### config.mk
export PLATFORM = ihp-sg13g2
export DESIGN_NAME = comet2_prog_loader
export DESIGN_NICKNAME = d
export VERILOG_FILES = /design/src/rtl/comet2_loader_pkg.sv /design/src/rtl/comet2_loader_timeout.sv /design/src/rtl/comet2_prog_loader.sv
export SDC_FILE = /design/constraint.sdc
export NUM_CORES = 1
export LEC_CHECK = 0
export BUFFER_PORTS_ARGS = -buffer_cell sg13g2_buf_2
export CAP_MARGIN = 40
export CORE_AREA = 20 20 164 167
export DETAILED_ROUTE_END_ITERATION = 12
export DIE_AREA = 0 0 184 187
export GPL_ROUTABILITY_DRIVEN = 0
export PLACE_DENSITY_LB_ADDON = 0.12
export SETUP_SLACK_MARGIN = 0.5
export SYNTH_ARGS = -nofsm -noshare
export SYNTH_HDL_FRONTEND = slang
export SYNTH_HIERARCHICAL = 1
export SYNTH_SLANG_ARGS = --single-unit
### constraint.sdc
create_clock -name mclk -period 2.5 [get_ports mclk]
set_input_delay 0.5 -clock mclk [delete_from_list [all_inputs] [get_ports mclk]]
set_output_delay 0.5 -clock mclk [all_outputs]
set_load 0.03 [all_outputs]
### src/rtl/comet2_loader_pkg.sv
// ---------------------------------------------------------------------------
// comet2_loader_pkg : shared types and constants for the COMET II loader
// Rev 1.0
// ---------------------------------------------------------------------------
`default_nettype none

package comet2_loader_pkg;

   typedef enum logic [3:0] {
      ST_IDLE   = 4'd0,
      ST_ADDR_H = 4'd1,
      ST_ADDR_L = 4'd2,
      ST_CNT_H  = 4'd3,
      ST_CNT_L  = 4'd4,
      ST_DATA_H = 4'd5,
      ST_DATA_L = 4'd6,
      ST_CSUM   = 4'd7,
      ST_DONE   = 4'd8,
      ST_ERROR  = 4'd9
   } state_t;

   localparam logic [1:0] ERR_NONE = 2'b00;
   localparam logic [1:0] ERR_CSUM = 2'b01;
   localparam logic [1:0] ERR_TMO  = 2'b10;

   localparam logic [7:0] DEFAULT_SYNC_BYTE = 8'hA5;

   // Frame body: everything between SYNC detection and the terminal states.
   function automatic logic in_frame(input state_t s);
      return (s != ST_IDLE) && (s != ST_DONE) && (s != ST_ERROR);
   endfunction

   function automatic logic takes_bytes(input state_t s);
      return (s != ST_DONE) && (s != ST_ERROR);
   endfunction

endpackage

`default_nettype wire

### src/rtl/comet2_loader_timeout.sv
// ---------------------------------------------------------------------------
// comet2_loader_timeout : reloadable inter-byte watchdog for the loader
// Rev 1.0
// ---------------------------------------------------------------------------
`default_nettype none

module comet2_loader_timeout #(
   parameter logic [15:0] TIMEOUT = 16'd50000
) (
   input  logic mclk,
   input  logic rst_n,
   input  logic enable,
   input  logic clear,
   output logic expire
);

   generate
      if (TIMEOUT == 16'd0) begin : g_tmo_off
         logic unused_tmo;
         assign unused_tmo = ^{mclk, rst_n, enable, clear};
         assign expire     = 1'b0;
      end else begin : g_tmo_on
         logic [15:0] cnt_q;
         logic [15:0] cnt_d;

         // Reload whenever idle or a byte is taken; otherwise count down.
         always_comb begin
            cnt_d = cnt_q;
            if (!enable || clear) begin
               cnt_d = TIMEOUT;
            end else if (cnt_q != 16'd0) begin
               cnt_d = cnt_q - 16'd1;
            end
         end

         always_ff @(posedge mclk) begin
            if (!rst_n) begin
               cnt_q <= TIMEOUT;
            end else begin
               cnt_q <= cnt_d;
            end
         end

         // Fires on the TIMEOUT-th consecutive edge without an accept.
         assign expire = enable & ~clear & (cnt_q == 16'd1);
      end
   endgenerate

endmodule

`default_nettype wire

### src/rtl/comet2_prog_loader.sv
// ---------------------------------------------------------------------------
// comet2_prog_loader : framed host byte stream to program RAM write port
// Rev 1.0
// ---------------------------------------------------------------------------
`default_nettype none

module comet2_prog_loader
   import comet2_loader_pkg::*;
#(
   parameter logic [7:0]  SYNC_BYTE = DEFAULT_SYNC_BYTE,
   parameter logic [15:0] TIMEOUT   = 16'd50000
) (
   input  logic        mclk,
   input  logic        rst_n,
   input  logic        in_valid,
   input  logic [7:0]  in_data,
   output logic        in_ready,
   input  logic        clr,
   output logic        we,
   output logic [15:0] waddr,
   output logic [15:0] wdata,
   output logic        busy,
   output logic        done,
   output logic        err,
   output logic [1:0]  err_code,
   output logic        cpu_hold
);

   state_t      state_q, state_d;
   logic [7:0]  sum_q, sum_d;
   logic [15:0] ptr_q, ptr_d;
   logic [15:0] cnt_q, cnt_d;
   logic [7:0]  hi_q, hi_d;
   logic        we_q, we_d;
   logic [15:0] waddr_q, waddr_d;
   logic [15:0] wdata_q, wdata_d;
   logic [1:0]  err_code_q, err_code_d;
   logic        in_ready_q, in_ready_d;

   logic        accept;
   logic [7:0]  sum_acc;
   logic        tmo_expire;

   assign accept  = in_valid & in_ready_q;
   assign sum_acc = sum_q + in_data;

   comet2_loader_timeout #(
      .TIMEOUT (TIMEOUT)
   ) u_timeout (
      .mclk    (mclk),
      .rst_n   (rst_n),
      .enable  (in_frame(state_q)),
      .clear   (accept),
      .expire  (tmo_expire)
   );

   always_comb begin
      state_d    = state_q;
      sum_d      = sum_q;
      ptr_d      = ptr_q;
      cnt_d      = cnt_q;
      hi_d       = hi_q;
      we_d       = 1'b0;
      waddr_d    = waddr_q;
      wdata_d    = wdata_q;
      err_code_d = err_code_q;

      if (accept && in_frame(state_q)) begin
         sum_d = sum_acc;
      end

      unique case (state_q)
         ST_IDLE: begin
            if (accept && (in_data == SYNC_BYTE)) begin
               state_d = ST_ADDR_H;
               sum_d   = 8'h00;
            end
         end
         ST_ADDR_H: begin
            if (accept) begin
               ptr_d[15:8] = in_data;
               state_d     = ST_ADDR_L;
            end
         end
         ST_ADDR_L: begin
            if (accept) begin
               ptr_d[7:0] = in_data;
               state_d    = ST_CNT_H;
            end
         end
         ST_CNT_H: begin
            if (accept) begin
               cnt_d[15:8] = in_data;
               state_d     = ST_CNT_L;
            end
         end
         ST_CNT_L: begin
            if (accept) begin
               cnt_d[7:0] = in_data;
               state_d    = ({cnt_q[15:8], in_data} == 16'd0) ? ST_CSUM : ST_DATA_H;
            end
         end
         ST_DATA_H: begin
            if (accept) begin
               hi_d    = in_data;
               state_d = ST_DATA_L;
            end
         end
         ST_DATA_L: begin
            // Write port is registered, so a hi byte taken during the we
            // cycle only touches hi_q and leaves waddr/wdata untouched.
            if (accept) begin
               we_d    = 1'b1;
               waddr_d = ptr_q;
               wdata_d = {hi_q, in_data};
               ptr_d   = ptr_q + 16'd1;
               cnt_d   = cnt_q - 16'd1;
               state_d = (cnt_q == 16'd1) ? ST_CSUM : ST_DATA_H;
            end
         end
         ST_CSUM: begin
            if (accept) begin
               if (sum_acc == 8'h00) begin
                  state_d = ST_DONE;
               end else begin
                  state_d    = ST_ERROR;
                  err_code_d = ERR_CSUM;
               end
            end
         end
         ST_DONE, ST_ERROR: begin
            if (clr) begin
               state_d    = ST_IDLE;
               err_code_d = ERR_NONE;
            end
         end
         default: begin
            state_d = ST_IDLE;
         end
      endcase

      // Expire is already gated off by an accept in the same cycle.
      if (tmo_expire && in_frame(state_q)) begin
         state_d    = ST_ERROR;
         err_code_d = ERR_TMO;
      end

      in_ready_d = takes_bytes(state_d);
   end

   always_ff @(posedge mclk) begin
      if (!rst_n) begin
         state_q    <= ST_IDLE;
         sum_q      <= 8'h00;
         ptr_q      <= 16'h0000;
         cnt_q      <= 16'h0000;
         hi_q       <= 8'h00;
         we_q       <= 1'b0;
         waddr_q    <= 16'h0000;
         wdata_q    <= 16'h0000;
         err_code_q <= ERR_NONE;
         in_ready_q <= 1'b0;
      end else begin
         state_q    <= state_d;
         sum_q      <= sum_d;
         ptr_q      <= ptr_d;
         cnt_q      <= cnt_d;
         hi_q       <= hi_d;
         we_q       <= we_d;
         waddr_q    <= waddr_d;
         wdata_q    <= wdata_d;
         err_code_q <= err_code_d;
         in_ready_q <= in_ready_d;
      end
   end

   assign in_ready = in_ready_q;
   assign we       = we_q;
   assign waddr    = waddr_q;
   assign wdata    = wdata_q;
   assign busy     = in_frame(state_q);
   assign done     = (state_q == ST_DONE);
   assign err      = (state_q == ST_ERROR);
   assign err_code = err_code_q;
   assign cpu_hold = (state_q != ST_DONE);

endmodule

`default_nettype wire

==> out/results.txt, run 1 <==
Post-Route WL - 20400 µm
Register-to-Register Path Depth - 10
Worst-path maximum fanout - 7
Die area - 0.0344 mm²
Share of layout cells above drive strength 1 - 9.22%
GR Util All Layers - 8.14%
Post-route non-filler standard cell count - 879
Final Hold Vio Count - 0
Die width - 184 µm
Reg-to-reg slack, setup - 0.72 ns
Top FF cell, synth - dfrbpq_1
Initial DRC count - 328
Worst path required time - 2.68 ns
Worst vdd rail ir drop - 2940 µV
Critical path launch point type - flop
Cell taking the most area after synthesis - dfrbpq_1
Top post-synthesis cells by area - dfrbpq_1 45%, o21ai_1 6.7%, mux2_1 6.2%
# diodes - 0
Root Buffer - buf_8
Placed cells - 854
Critical path type - flop to flop
Worst r2r src - u_timeout/g_tmo_on.cnt_q[13]
Most frequent cell after synthesis - dfrbpq_1
Avg Inst Size Synth - 15.8 µm²
Cell count after synthesis - 710
Deepest clock path buffer count - 2
Core Box Area - 0.0206 mm²
Post-synthesis mux area share - 6.33%
Pre-antenna DRT Iters - 4
Largest net degree at the start of global routing - 17
Min Tclk post-route - 1.78 ns
WHS - 0.301 ns
PwrDens - 294 mW/mm²
Core Rows - 38
DPL Wire Length - 15800 µm
Final setup fails - 0
Cts bufs inserted - 17
Area Growth Syn to Fin - 15.2%
Nets@finish - 885
Crit. End Element - flop
Pins Over Slew Limit - 0
CTS resizes - 0
DRC violations left - 0
Routed Antenna Nets - 0
Min-delay src - ptr_q[5]
Vias per cell - 5.94
Metal2 Track Usage GR - 21.9%
GRT busiest layer - Metal2
Failing checks - fanout limit
Metal4 Resource Use GR - 0.0807%
Routed vias - 5220
Worst Hold Depth - 2
TNS Setup - 0 ns
Tcrit/Tclk final - 71.3%
Max-fanout violation count - 1
Die Ht - 187 µm
Total grt overflow - 0
Compound-Gate Fraction of Synth Area - 15.0%
Yosys warning count - 4
Clk pin slew, worst setup/hold paths - 0.03 ns
Slowest stage delay, CP - 0.35 ns
XOR/XNOR share of the synthesized area - 2.07%
Max-cap violations - 0
RSZ-0062 raised after global routing - false
Simple-gate portion of the synthesized area - 24.1%
Vias in the first global route - 5176
Sequential area share after synthesis - 45.5%
Hold-fix buffers, CTS - 0
Initial Util - 54.4%
WHS Endpoint - ptr_q[5]
Port buffer count - 51
Fmax - 0.561 GHz
Tot Pwr - 0.00379 W
First-pass GRT wire length - 32700 µm
Metal3 usage - 11.9%
Status - finished, violations left
Arrival @ worst endpoint - 1.96 ns
Layout Utilization - 62.6%
Tap cells - 0
Max H-tree Level - 4
Total setup buffers inserted after CTS - 0
Synth cell count leaders - 104 x dfrbpq_1, 83 x o21ai_1, 68 x nor2_1, 57 x nand2_1, 49 x and2_1
Initial antenna violation count - 0
CTS tree - built
Clock Skews - 0.00437 ns
Max-slew headroom - 85.7%
Worst Max-Slew Pin Slew - 0.359 ns
Share of the synthesized area in the top cell type - 45.5%
Worst skew pair latency - 0.29 ns
Clock Sinks - 104
Ports - 52
Post-synth cell types - 39
Worst hold path type - flop to flop
Seq cells post-synth - 104
Pleak - 546 nW
WL per Instance - 23.2 µm
Largest family of logic cells by synthesized area - simple AND/OR/NAND/NOR gates
Netlist Area Pre-Place - 0.0112 mm²
FF-to-FF End - state_q[0]
Crit path max-delay cell type - nand4_1
Crit path cell chain - nor4_1 > nand4_1 > nor3_1 > and3_1 > nor2_1 > nor3_1 > a21oi_1 > a21o_1 > a21oi_1 > a21o_1
[worst max-delay path by stage]
stage,end,slack (ns),from,depth (start not counted)
floorplan,err_code[1],0.85,in_data[1],8
global placement,err_code[1],0.63,in_data[5],9
detailed placement,err_code[1],0.55,in_data[5],9
CTS,busy,0.72,state_q[0],4
global route,state_q[0],0.54,u_timeout/g_tmo_on.cnt_q[13],10
finish,state_q[0],0.72,u_timeout/g_tmo_on.cnt_q[13],10
[layer usage]
layer   routed length (µm)  vias to the layer above
Metal1                   -                     2767
Metal2               11300                     2344
Metal3                8450                      109
Metal5                   0                        -
Metal4                 655                        0
[cells in the final DEF (no fill, tap or decap), types with 5 or more instances in the layout]
master / Yosys / routed
and2_1: 49 / 49
nor2b_1: 12 / 12
a21o_1: 10 / 10
tiehi: 2 / 104
and3_1: 9 / 9
dfrbpq_1: 104 / 104
buf_16: 1 / 16
a221oi_1: 9 / 9
or2_1: 6 / 6
or3_1: 7 / 7
nand3_1: 15 / 15
nor3_1: 18 / 18
buf_2: 13 / 52
xnor2_1: 9 / 9
mux2_1: 38 / 38
xor2_1: 7 / 7
nand2_1: 57 / 57
nor4_1: 11 / 11
nor2_1: 68 / 68
or4_1: 5 / 5
a22oi_1: 23 / 23
inv_1: 21 / 29
o21ai_1: 83 / 83
nand2b_1: 18 / 18
buf_1: 30 / 46
nand4_1: 8 / 8
a21oi_1: 45 / 45
[per-stage QoR]
stage | cell area (µm²) | setup WS [ns]
after floorplan | 11900 | 0.846
after global placement | 12100 | 0.630
after detailed placement | 12100 | 0.551
after CTS | 12900 | 0.723
after global routing | 12900 | 0.542
final | 12900 | 0.718
[layout make-up]
class                      instances  area [µm²]
clock buffer                      17         749
clock inverter                     8        43.5
fill                            1088        7710
inverter                          21         114
multi-input combinational        526        5330
sequential                       104        5090
tie                              104         755
timing repair buffer              99         820
[logic make-up after synthesis]
family | after synthesis
AND/OR/NAND/NOR | 300
multiplexers | 39
buffers and inverters | 78
flip-flops | 104
AO/OA/AOI/OAI | 171
other | 2
XOR/XNOR | 16
[critical path, delay by kind of cell, from the launching register on]
| family | cells | cell delay (ns) |
|---|---|---|
| simple gates | 6 | 1.12 |
| compound gates | 4 | 0.32 |
| flops | 1 | 0.23 |
[flip-flops by register name (all words and copies together), names as in the netlist]
signal / cells
state_q: 4
hi_q: 8
waddr: 16
u_timeout/g_tmo_on.cnt_q: 16
wdata: 16
we: 1
err_code: 2
ptr_q: 16
sum_q: 8
in_ready: 1
cnt_q: 16
[report_power, final]
group	internal, W	total, W	switching [W]
Sequential	0.00224	0.00224	0.000000422
Combinational	0.0000248	0.000100	0.0000753
Clock	0.000967	0.00145	0.000484
No activity file was read; power rests on OpenSTA's default activity.
==> run 2, diff against run 1 <==
--- a/config.mk
+++ b/config.mk
@@ -5,11 +5,12 @@
 export SDC_FILE = /design/constraint.sdc
 export NUM_CORES = 1
 export LEC_CHECK = 0
+export ABC_AREA = 1
 export BUFFER_PORTS_ARGS = -buffer_cell sg13g2_buf_2
 export CAP_MARGIN = 40
-export CORE_AREA = 20 20 164 167
+export CORE_AREA = 20 20 158 161
 export DETAILED_ROUTE_END_ITERATION = 12
-export DIE_AREA = 0 0 184 187
+export DIE_AREA = 0 0 178 181
 export GPL_ROUTABILITY_DRIVEN = 0
 export PLACE_DENSITY_LB_ADDON = 0.12
 export SETUP_SLACK_MARGIN = 0.5
==> constraint.sdc (replaced) <==
create_clock -name mclk -period 1.55 [get_ports mclk]
set_input_delay 0.31 -clock mclk [delete_from_list [all_inputs] [get_ports mclk]]
set_output_delay 0.31 -clock mclk [all_outputs]
set_load 0.03 [all_outputs]
==> run 2 against run 1 <==
  * The flow finishes with violations (fanout limit, setup timing)
  * Clock-buffer cell count up 7
  * Final cell count increased by 18%
  * First-iteration DRC count grew 20%
  * Via count rose by 9.3%
  * Synthesized cell count is 4.5% lower
  * Register-to-register slack worse by 0.87 ns
  * Power is 39% higher
  * Highest routed layer is now Metal5
==> out/results.txt, run 2 <==
Status - finished, violations left (unchanged)
Failing checks - fanout limit, setup timing (was fanout limit)
Top delay family on crit path - buffers and inverters (was simple AND/OR/NAND/NOR gates)
Worst hold path type - input port to flop (was flop to flop)
Core Rows - 36 (was 38)
Post-route non-filler standard cell count - 1041 (was 879)
DRC violations left - 0 (unchanged)
Area Growth Syn to Fin - 46.4% (was 15.2%)
Max-cap violations - 0 (unchanged)
Final setup fails - 8 (was 0)
Max H-tree Level - 4 (unchanged)
Cts bufs inserted - 17 (unchanged)
Top FF cell, synth - dfrbpq_1 (unchanged)
CTS tree - built (unchanged)
WHS - 0.237 ns (was 0.301 ns)
Min Tclk post-route - 1.70 ns (was 1.78 ns)
Reg-to-reg slack, setup - -0.15 ns (was 0.72 ns)
Cell count after synthesis - 678 (was 710)
Initial antenna violation count - 0 (unchanged)
Clock Skews - 0.00447 ns (was 0.00437 ns)
Vias per cell - 5.48 (was 5.94)
Worst path required time - 1.76 ns (was 2.68 ns)
Buffers plus inverters on the worst setup path - 14 (was 0)
Initial DRC count - 392 (was 328)
Final Hold Vio Count - 0 (unchanged)
DPL Wire Length - 14600 µm (was 15800 µm)
PwrDens - 359 mW/mm² (was 294 mW/mm²)
Die Ht - 181 µm (was 187 µm)
Pins Over Slew Limit - 0 (unchanged)
First-pass GRT wire length - 34000 µm (was 32700 µm)
Nets@finish - 1040 (was 885)
Root Buffer - buf_4 (was buf_8)
Slowest stage delay, CP - 0.19 ns (was 0.35 ns)
Ports - 52 (unchanged)
Deepest clock path buffer count - 2 (unchanged)
Placed cells - 867 (was 854)
Share of layout cells above drive strength 1 - 29.6% (was 9.22%)
Avg Inst Size Synth - 14.8 µm² (was 15.8 µm²)
Fmax - 0.588 GHz (was 0.561 GHz)
Synth cell count leaders - 104 x dfrbpq_1, 85 x nand2_1, 84 x a21oi_1, 78 x o21ai_1, 76 x inv_1 (was 104 x dfrbpq_1, 83 x o21ai_1, 68 x nor2_1, 57 x nand2_1, 49 x and2_1)
GR Util All Layers - 8.86% (was 8.14%)
Crit path cell chain - nor2_2 > buf_1 > buf_2 > buf_2 > buf_1 > buf_1 > buf_1 > buf_1 > buf_1 > buf_1 > buf_1 > buf_1 > buf_2 > buf_2 > buf_2 > o21ai_1 > a21o_1 > a21oi_2 (was nor4_1 > nand4_1 > nor3_1 > and3_1 > nor2_1 > nor3_1 > a21oi_1 > a21o_1 > a21oi_1 > a21o_1)
Worst skew pair latency - 0.34 ns (was 0.29 ns)
Initial Util - 53.7% (was 54.4%)
Clk pin slew, worst setup/hold paths - 0.04 ns (was 0.03 ns)
Logic pwr share - 3.0% (was 2.6%)
WL per Instance - 21.5 µm (was 23.2 µm)
Sequential area share after synthesis - 50.6% (was 45.5%)
Top post-synthesis cells by area - dfrbpq_1 51%, a21oi_1 7.6%, o21ai_1 7.0% (was dfrbpq_1 45%, o21ai_1 6.7%, mux2_1 6.2%)
Die width - 178 µm (was 184 µm)
Post-Route WL - 22400 µm (was 20400 µm)
Cell taking the most area after synthesis - dfrbpq_1 (unchanged)
Seq cells post-synth - 104 (unchanged)
Tcrit/Tclk final - 110% (was 71.3%)
Critical path launch point type - flop (unchanged)
Core Box Area - 0.0187 mm² (was 0.0206 mm²)
Total grt overflow - 0 (unchanged)
Switching pwr - 0.000795 W (was 0.000560 W)
Share of the synthesized area in the top cell type - 50.6% (was 45.5%)
Crit. End Element - flop (unchanged)
Netlist Area Pre-Place - 0.0101 mm² (was 0.0112 mm²)
Crit path max-delay cell type - dfrbpq_2 (was nand4_1)
Clock Sinks - 104 (unchanged)
Pre-antenna DRT Iters - 4 (unchanged)
Port buffer count - 51 (unchanged)
Worst-path maximum fanout - 2 (was 7)
Die area - 0.0322 mm² (was 0.0344 mm²)
Post-synth cell types - 31 (was 39)
Vias in the first global route - 5497 (was 5176)
Worst Max-Slew Pin Slew - 0.247 ns (was 0.359 ns)
Pleak - 380 nW (was 546 nW)
Commonest non-fill, non-tap cell in the layout - buf_1
Yosys warning count - 4 (unchanged)
Largest net degree at the start of global routing - 17 (unchanged)
Final worst slack - -0.151 ns (was 0.718 ns)
Worst vdd rail ir drop - 11600 µV (was 2940 µV)
Clock power share - 28.8% (was 38.3%)
Pint - 0.00449 W (was 0.00323 W)
# diodes - 0 (unchanged)
CP most frequent cell - buf_1
Max-slew headroom - 90.1% (was 85.7%)
Most frequent cell after synthesis - dfrbpq_1 (unchanged)
Tap cells - 0 (unchanged)
Critical path type - flop to flop (unchanged)
RSZ-0062 raised after global routing - true (was false)
Most frequent cells in the layout - 143 x buf_1, 104 x tiehi, 93 x dfrbpq_1 (was 104 x dfrbpq_1, 104 x tiehi, 83 x o21ai_1)
Switch share - 15.1% (was 14.8%)
Routed Antenna Nets - 0 (unchanged)
Arrival @ worst endpoint - 1.91 ns (was 1.96 ns)
TNS Setup - -0.368 ns (was 0 ns)
Sequential power share - 68.2% (was 59.1%)
Max-fanout violation count - 1 (unchanged)
Routed vias - 5707 (was 5220)
==> run 2: cell types whose count changed in the layout (fill, tap and decap cells not counted), sizes merged, moves of 8 or more <==
cell / before / now
nor4: 13 / 5
inv: 29 / 87
a22oi: 23 / 1
or3: 8 / 0
buf: 116 / 286
mux2: 39 / 0
nand2: 57 / 92
nor2: 71 / 85
nor2b: 13 / 5
and2: 49 / 1
a21oi: 46 / 84
==> run 2: power by group through the flow <==
stage,registers [W],logic [W],clock network [W]
2_1_floorplan,0.00365,0.0000937,0
3_5_place_dp,0.00364,0.000136,0
6_report,0.00360,0.000158,0.00152
4_1_cts,0.00360,0.000142,0.00156
3_3_place_gp,0.00364,0.000134,0
5_1_grt,0.00360,0.000175,0.00165
==> run 2: stage by stage <==
| stage | instance area, µm² | total power (W) | setup slack, ns | utilization [%] |
|---|---|---|---|---|
| after floorplan | 11200 | 0.00374 | 0.117 | - |
| after global placement | 11700 | 0.00378 | -0.00360 | 62.4 |
| after detailed placement | 11700 | 0.00378 | -0.137 | 62.4 |
| after CTS | 13700 | 0.00530 | 0.0106 | 73.1 |
| after global routing | 14700 | 0.00543 | -0.241 | 78.6 |
| final | 14700 | 0.00528 | -0.151 | 78.6 |
==> run 2: worst paths after layout <==
kind              start  endpoint  cells past startpoint
max            cnt_q[1]  cnt_q[1]                     18
min reg2reg     hi_q[1]  wdata[9]                      2
max reg2reg    cnt_q[1]  cnt_q[1]                     18
min          in_data[4]   hi_q[4]                      3
==> run 2: worst reg2reg max path, delay by kind of cell (launching register included) <==
family	cells	stage delay, ns
flops	1	0.19
compound gates	3	0.30
simple gates	1	0.09
buf+inv	14	0.97
==> run 2: timing repair <==
action	CTS	global route
setup buffers	104	38
setup endpoints to repair	104	107
resized for setup	122	105
hold endpoints to repair	0	0
pin swaps	53	60
hold buffers	0	0
==> run 2: cell families after synthesis <==
group	count (synthesis)	share of synthesized area [%]
AND/OR/NAND/NOR	260	21.9
AO/OA/AOI/OAI	182	17.3
buffers and inverters	112	7.41
flip-flops	104	50.6
XOR/XNOR	18	2.60
other	2	0.144
==> run 2: final cells by class <==
cell class,count,area [µm²]
Sequential cell,104,5110
Inverter,79,513
Clock buffer,24,443
Fill cell,731,4020
Multi-Input combinational cell,460,4690
Timing Repair Buffer,262,3170
Tie cell,104,755
Clock inverter,8,43.5
==> run 2: per-layer routing <==
metal,routed length [µm],global-route usage (%)
Metal2,12300,23.3
Metal3,8780,13.0
Metal4,1280,0.220
Metal5,39,0
==> run 3, diff against run 2 <==
--- a/config.mk
+++ b/config.mk
@@ -8,9 +8,11 @@
 export ABC_AREA = 1
 export BUFFER_PORTS_ARGS = -buffer_cell sg13g2_buf_2
 export CAP_MARGIN = 40
-export CORE_AREA = 20 20 158 161
+export CELL_PAD_IN_SITES_DETAIL_PLACEMENT = 1
+export CELL_PAD_IN_SITES_GLOBAL_PLACEMENT = 1
+export CORE_AREA = 20 20 176 179
 export DETAILED_ROUTE_END_ITERATION = 12
-export DIE_AREA = 0 0 178 181
+export DIE_AREA = 0 0 196 199
 export GPL_ROUTABILITY_DRIVEN = 0
 export PLACE_DENSITY_LB_ADDON = 0.12
 export SETUP_SLACK_MARGIN = 0.5
==> run 3 against run 2 <==
  * The run still ends with fanout limit, setup timing unresolved
  * Utilization fell by 17 points
  * Flip-flop and latch count did not move
  * Power rose by 18%
  * Final cell count fell by 2.6%
  * Via count fell by 0.58%
  * Sequential share of layout area fell by 0.46 points
  * Largest cell class unchanged
==> out/results.txt, run 3 (synthesis results as in run 2) <==
Arrival @ worst endpoint - 1.90 ns (was 1.91 ns)
Commonest non-fill, non-tap cell in the layout - buf_1 (unchanged)
Routed Antenna Nets - 0 (unchanged)
GR Util All Layers - 8.27% (was 8.86%)
Worst vdd rail ir drop - 7280 µV (was 11600 µV)
WHS - 0.238 ns (was 0.237 ns)
Fmax - 0.584 GHz (was 0.588 GHz)
Total grt overflow - 0 (unchanged)
Post-route non-filler standard cell count - 1014 (was 1041)
Routed vias - 5674 (was 5707)
WL per Instance - 26.0 µm (was 21.5 µm)
Initial Util - 41.7% (was 53.7%)
Core Box Area - 0.0241 mm² (was 0.0187 mm²)
Worst skew pair latency - 0.31 ns (was 0.34 ns)
RSZ-0062 raised after global routing - true (unchanged)
# diodes - 0 (unchanged)
DRC violations left - 0 (unchanged)
Pre-antenna DRT Iters - 5 (was 4)
Max-cap violations - 0 (unchanged)
Metal2 WL - 15600 µm (was 12300 µm)
Nets@finish - 1013 (was 1040)
Share of layout cells above drive strength 1 - 29.7% (was 29.6%)
WHS Endpoint - state_q[2] (was hi_q[4])
Final setup fails - 5 (was 8)
Max-slew headroom - 89.8% (was 90.1%)
Ports - 52 (unchanged)
Vias in the first global route - 5712 (was 5497)
CTS tree - built (unchanged)
Most frequent cells in the layout - 120 x buf_1, 104 x tiehi, 93 x dfrbpq_1 (was 143 x buf_1, 104 x tiehi, 93 x dfrbpq_1)
Pleak - 582 nW (was 380 nW)
Worst Max-Slew Pin Slew - 0.255 ns (was 0.247 ns)
Final Hold Vio Count - 0 (unchanged)
Slowest stage delay, CP - 0.20 ns (was 0.19 ns)
Fill cells - 1601 (was 731)
Crit. End Element - flop (unchanged)
Reg-to-reg slack, setup - -0.16 ns (was -0.15 ns)
Largest net degree at the start of global routing - 17 (unchanged)
CP most frequent cell - nor2_2 (was buf_1)
Multi-input gate area - 0.00469 mm² (about the same)
Port buffer count - 51 (unchanged)
Area Growth Syn to Fin - 48.3% (was 46.4%)
Clk pin slew, worst setup/hold paths - 0.03 ns (was 0.04 ns)
Core Rows - 41 (was 36)
Root Buffer - buf_8 (was buf_4)
Final Cell Area - 0.0149 mm² (was 0.0147 mm²)
Die area - 0.0390 mm² (was 0.0322 mm²)
Die Ht - 199 µm (was 181 µm)
Max-fanout violation count - 1 (unchanged)
Max H-tree Level - 4 (unchanged)
Area after DPL - 0.0117 mm² (about the same)
Worst r2r src - cnt_q[0] (was cnt_q[1])
Tcrit/Tclk final - 110% (about the same)
Clock Skews - 0.0127 ns (was 0.00447 ns)
Worst Hold Depth - 3 (unchanged)
Post-Route WL - 26300 µm (was 22400 µm)
FF-to-FF End - cnt_q[15] (was cnt_q[1])
Status - finished, violations left (unchanged)
Die width - 196 µm (was 178 µm)
TNS Setup - -0.671 ns (was -0.368 ns)
Worst-path maximum fanout - 3 (was 2)
Worst path required time - 1.73 ns (was 1.76 ns)
Register-to-Register Path Depth - 16 (was 18)
Crit path max-delay cell type - dfrbpq_2 (unchanged)
Failing checks - fanout limit, setup timing (unchanged)
Metal4 WL - 901 µm (was 1280 µm)
Final worst slack - -0.163 ns (was -0.151 ns)
Worst Setup SP - cnt_q[0] (was cnt_q[1])
Critical path launch point type - flop (unchanged)
PwrDens - 418 mW/mm² (was 359 mW/mm²)
WL Metal3 - 9840 µm (was 8780 µm)
Critical path type - flop to flop (unchanged)
Worst slack, placed - -0.155 ns (was -0.137 ns)
Cts bufs inserted - 17 (unchanged)
Min-delay src - rst_n (was in_data[4])
Worst hold path type - input port to flop (unchanged)
Tap cells - 0 (unchanged)
Deepest clock path buffer count - 2 (unchanged)
Sequential cell area - 0.00511 mm² (unchanged)
Initial DRC count - 338 (was 392)
Vias per cell - 5.60 (was 5.48)
First-pass GRT wire length - 37600 µm (was 34000 µm)
Crit path cell chain - nor2_2 > nand2b_2 > nor2_2 > nand2_2 > nor2_2 > nand2_2 > nor2_2 > nand2b_2 > nor2_2 > nand2b_2 > nor2_2 > nand2b_2 > nor3_2 > xor2_1 > nand2_1 > a21oi_2 (was nor2_2 > buf_1 > buf_2 > buf_2 > buf_1 > buf_1 > buf_1 > buf_1 > buf_1 > buf_1 > buf_1 > buf_1 > buf_2 > buf_2 > buf_2 > o21ai_1 > a21o_1 > a21oi_2)
Min Tclk post-route - 1.71 ns (was 1.70 ns)
Placed cells - 868 (was 867)
Initial antenna violation count - 0 (unchanged)
Pins Over Slew Limit - 0 (unchanged)
DPL Wire Length - 16300 µm (was 14600 µm)
Clock Sinks - 104 (unchanged)
run 3: cell type report:
class	instances	share of cell area, %
tie	104	5.06
multi-input combinational	460	31.4
inverter	79	3.39
clock buffer	24	5.36
clock inverter	8	0.292
timing repair buffer	235	20.2
sequential	104	34.3
run 3: worst max path at each step:
stage                  endpoint  cells past startpoint
floorplan             ptr_q[14]                     16
global placement    err_code[1]                     18
detailed placement  err_code[1]                     18
CTS                   ptr_q[14]                     16
global route          cnt_q[12]                     17
finish                cnt_q[15]                     16
run 3: what timing repair did:
action | 4_1_cts | 5_1_grt
hold buffers | 0 | 0
setup buffers | 73 | 41
gates resized for setup | 123 | 87
endpoints found under the setup margin | 107 | 103
pin swaps | 53 | 58
run 3: where the power goes:
part / switching [W] / internal, W / total, W
clock network: 0.000843 / 0.00161 / 0.00246
logic: 0.000125 / 0.0000432 / 0.000168
registers: 0.000000718 / 0.00361 / 0.00361
run 3: critical path, delay by kind of cell, from the launching register on:
kind | cells | cell delay, ns
compound gates | 1 | 0.06
xor+xnor | 1 | 0.13
flops | 1 | 0.20
simple gates | 14 | 1.19
run 3: routing by layer:
layer,global-route usage [%],share of wire [%],vias to the layer above
Metal5,0,0.091,-
Metal4,0.0691,3.4,8
Metal3,11.9,37,151
Metal2,22.4,59,2620
Metal1,-,-,2895
run 3: through the flow:
stage | power [W] | util, %
after CTS | 0.00624 | 57.9
after global routing | 0.00640 | 61.9
after floorplan | 0.00374 | -
final | 0.00624 | 61.9
after detailed placement | 0.00379 | 48.7
after global placement | 0.00379 | 48.7
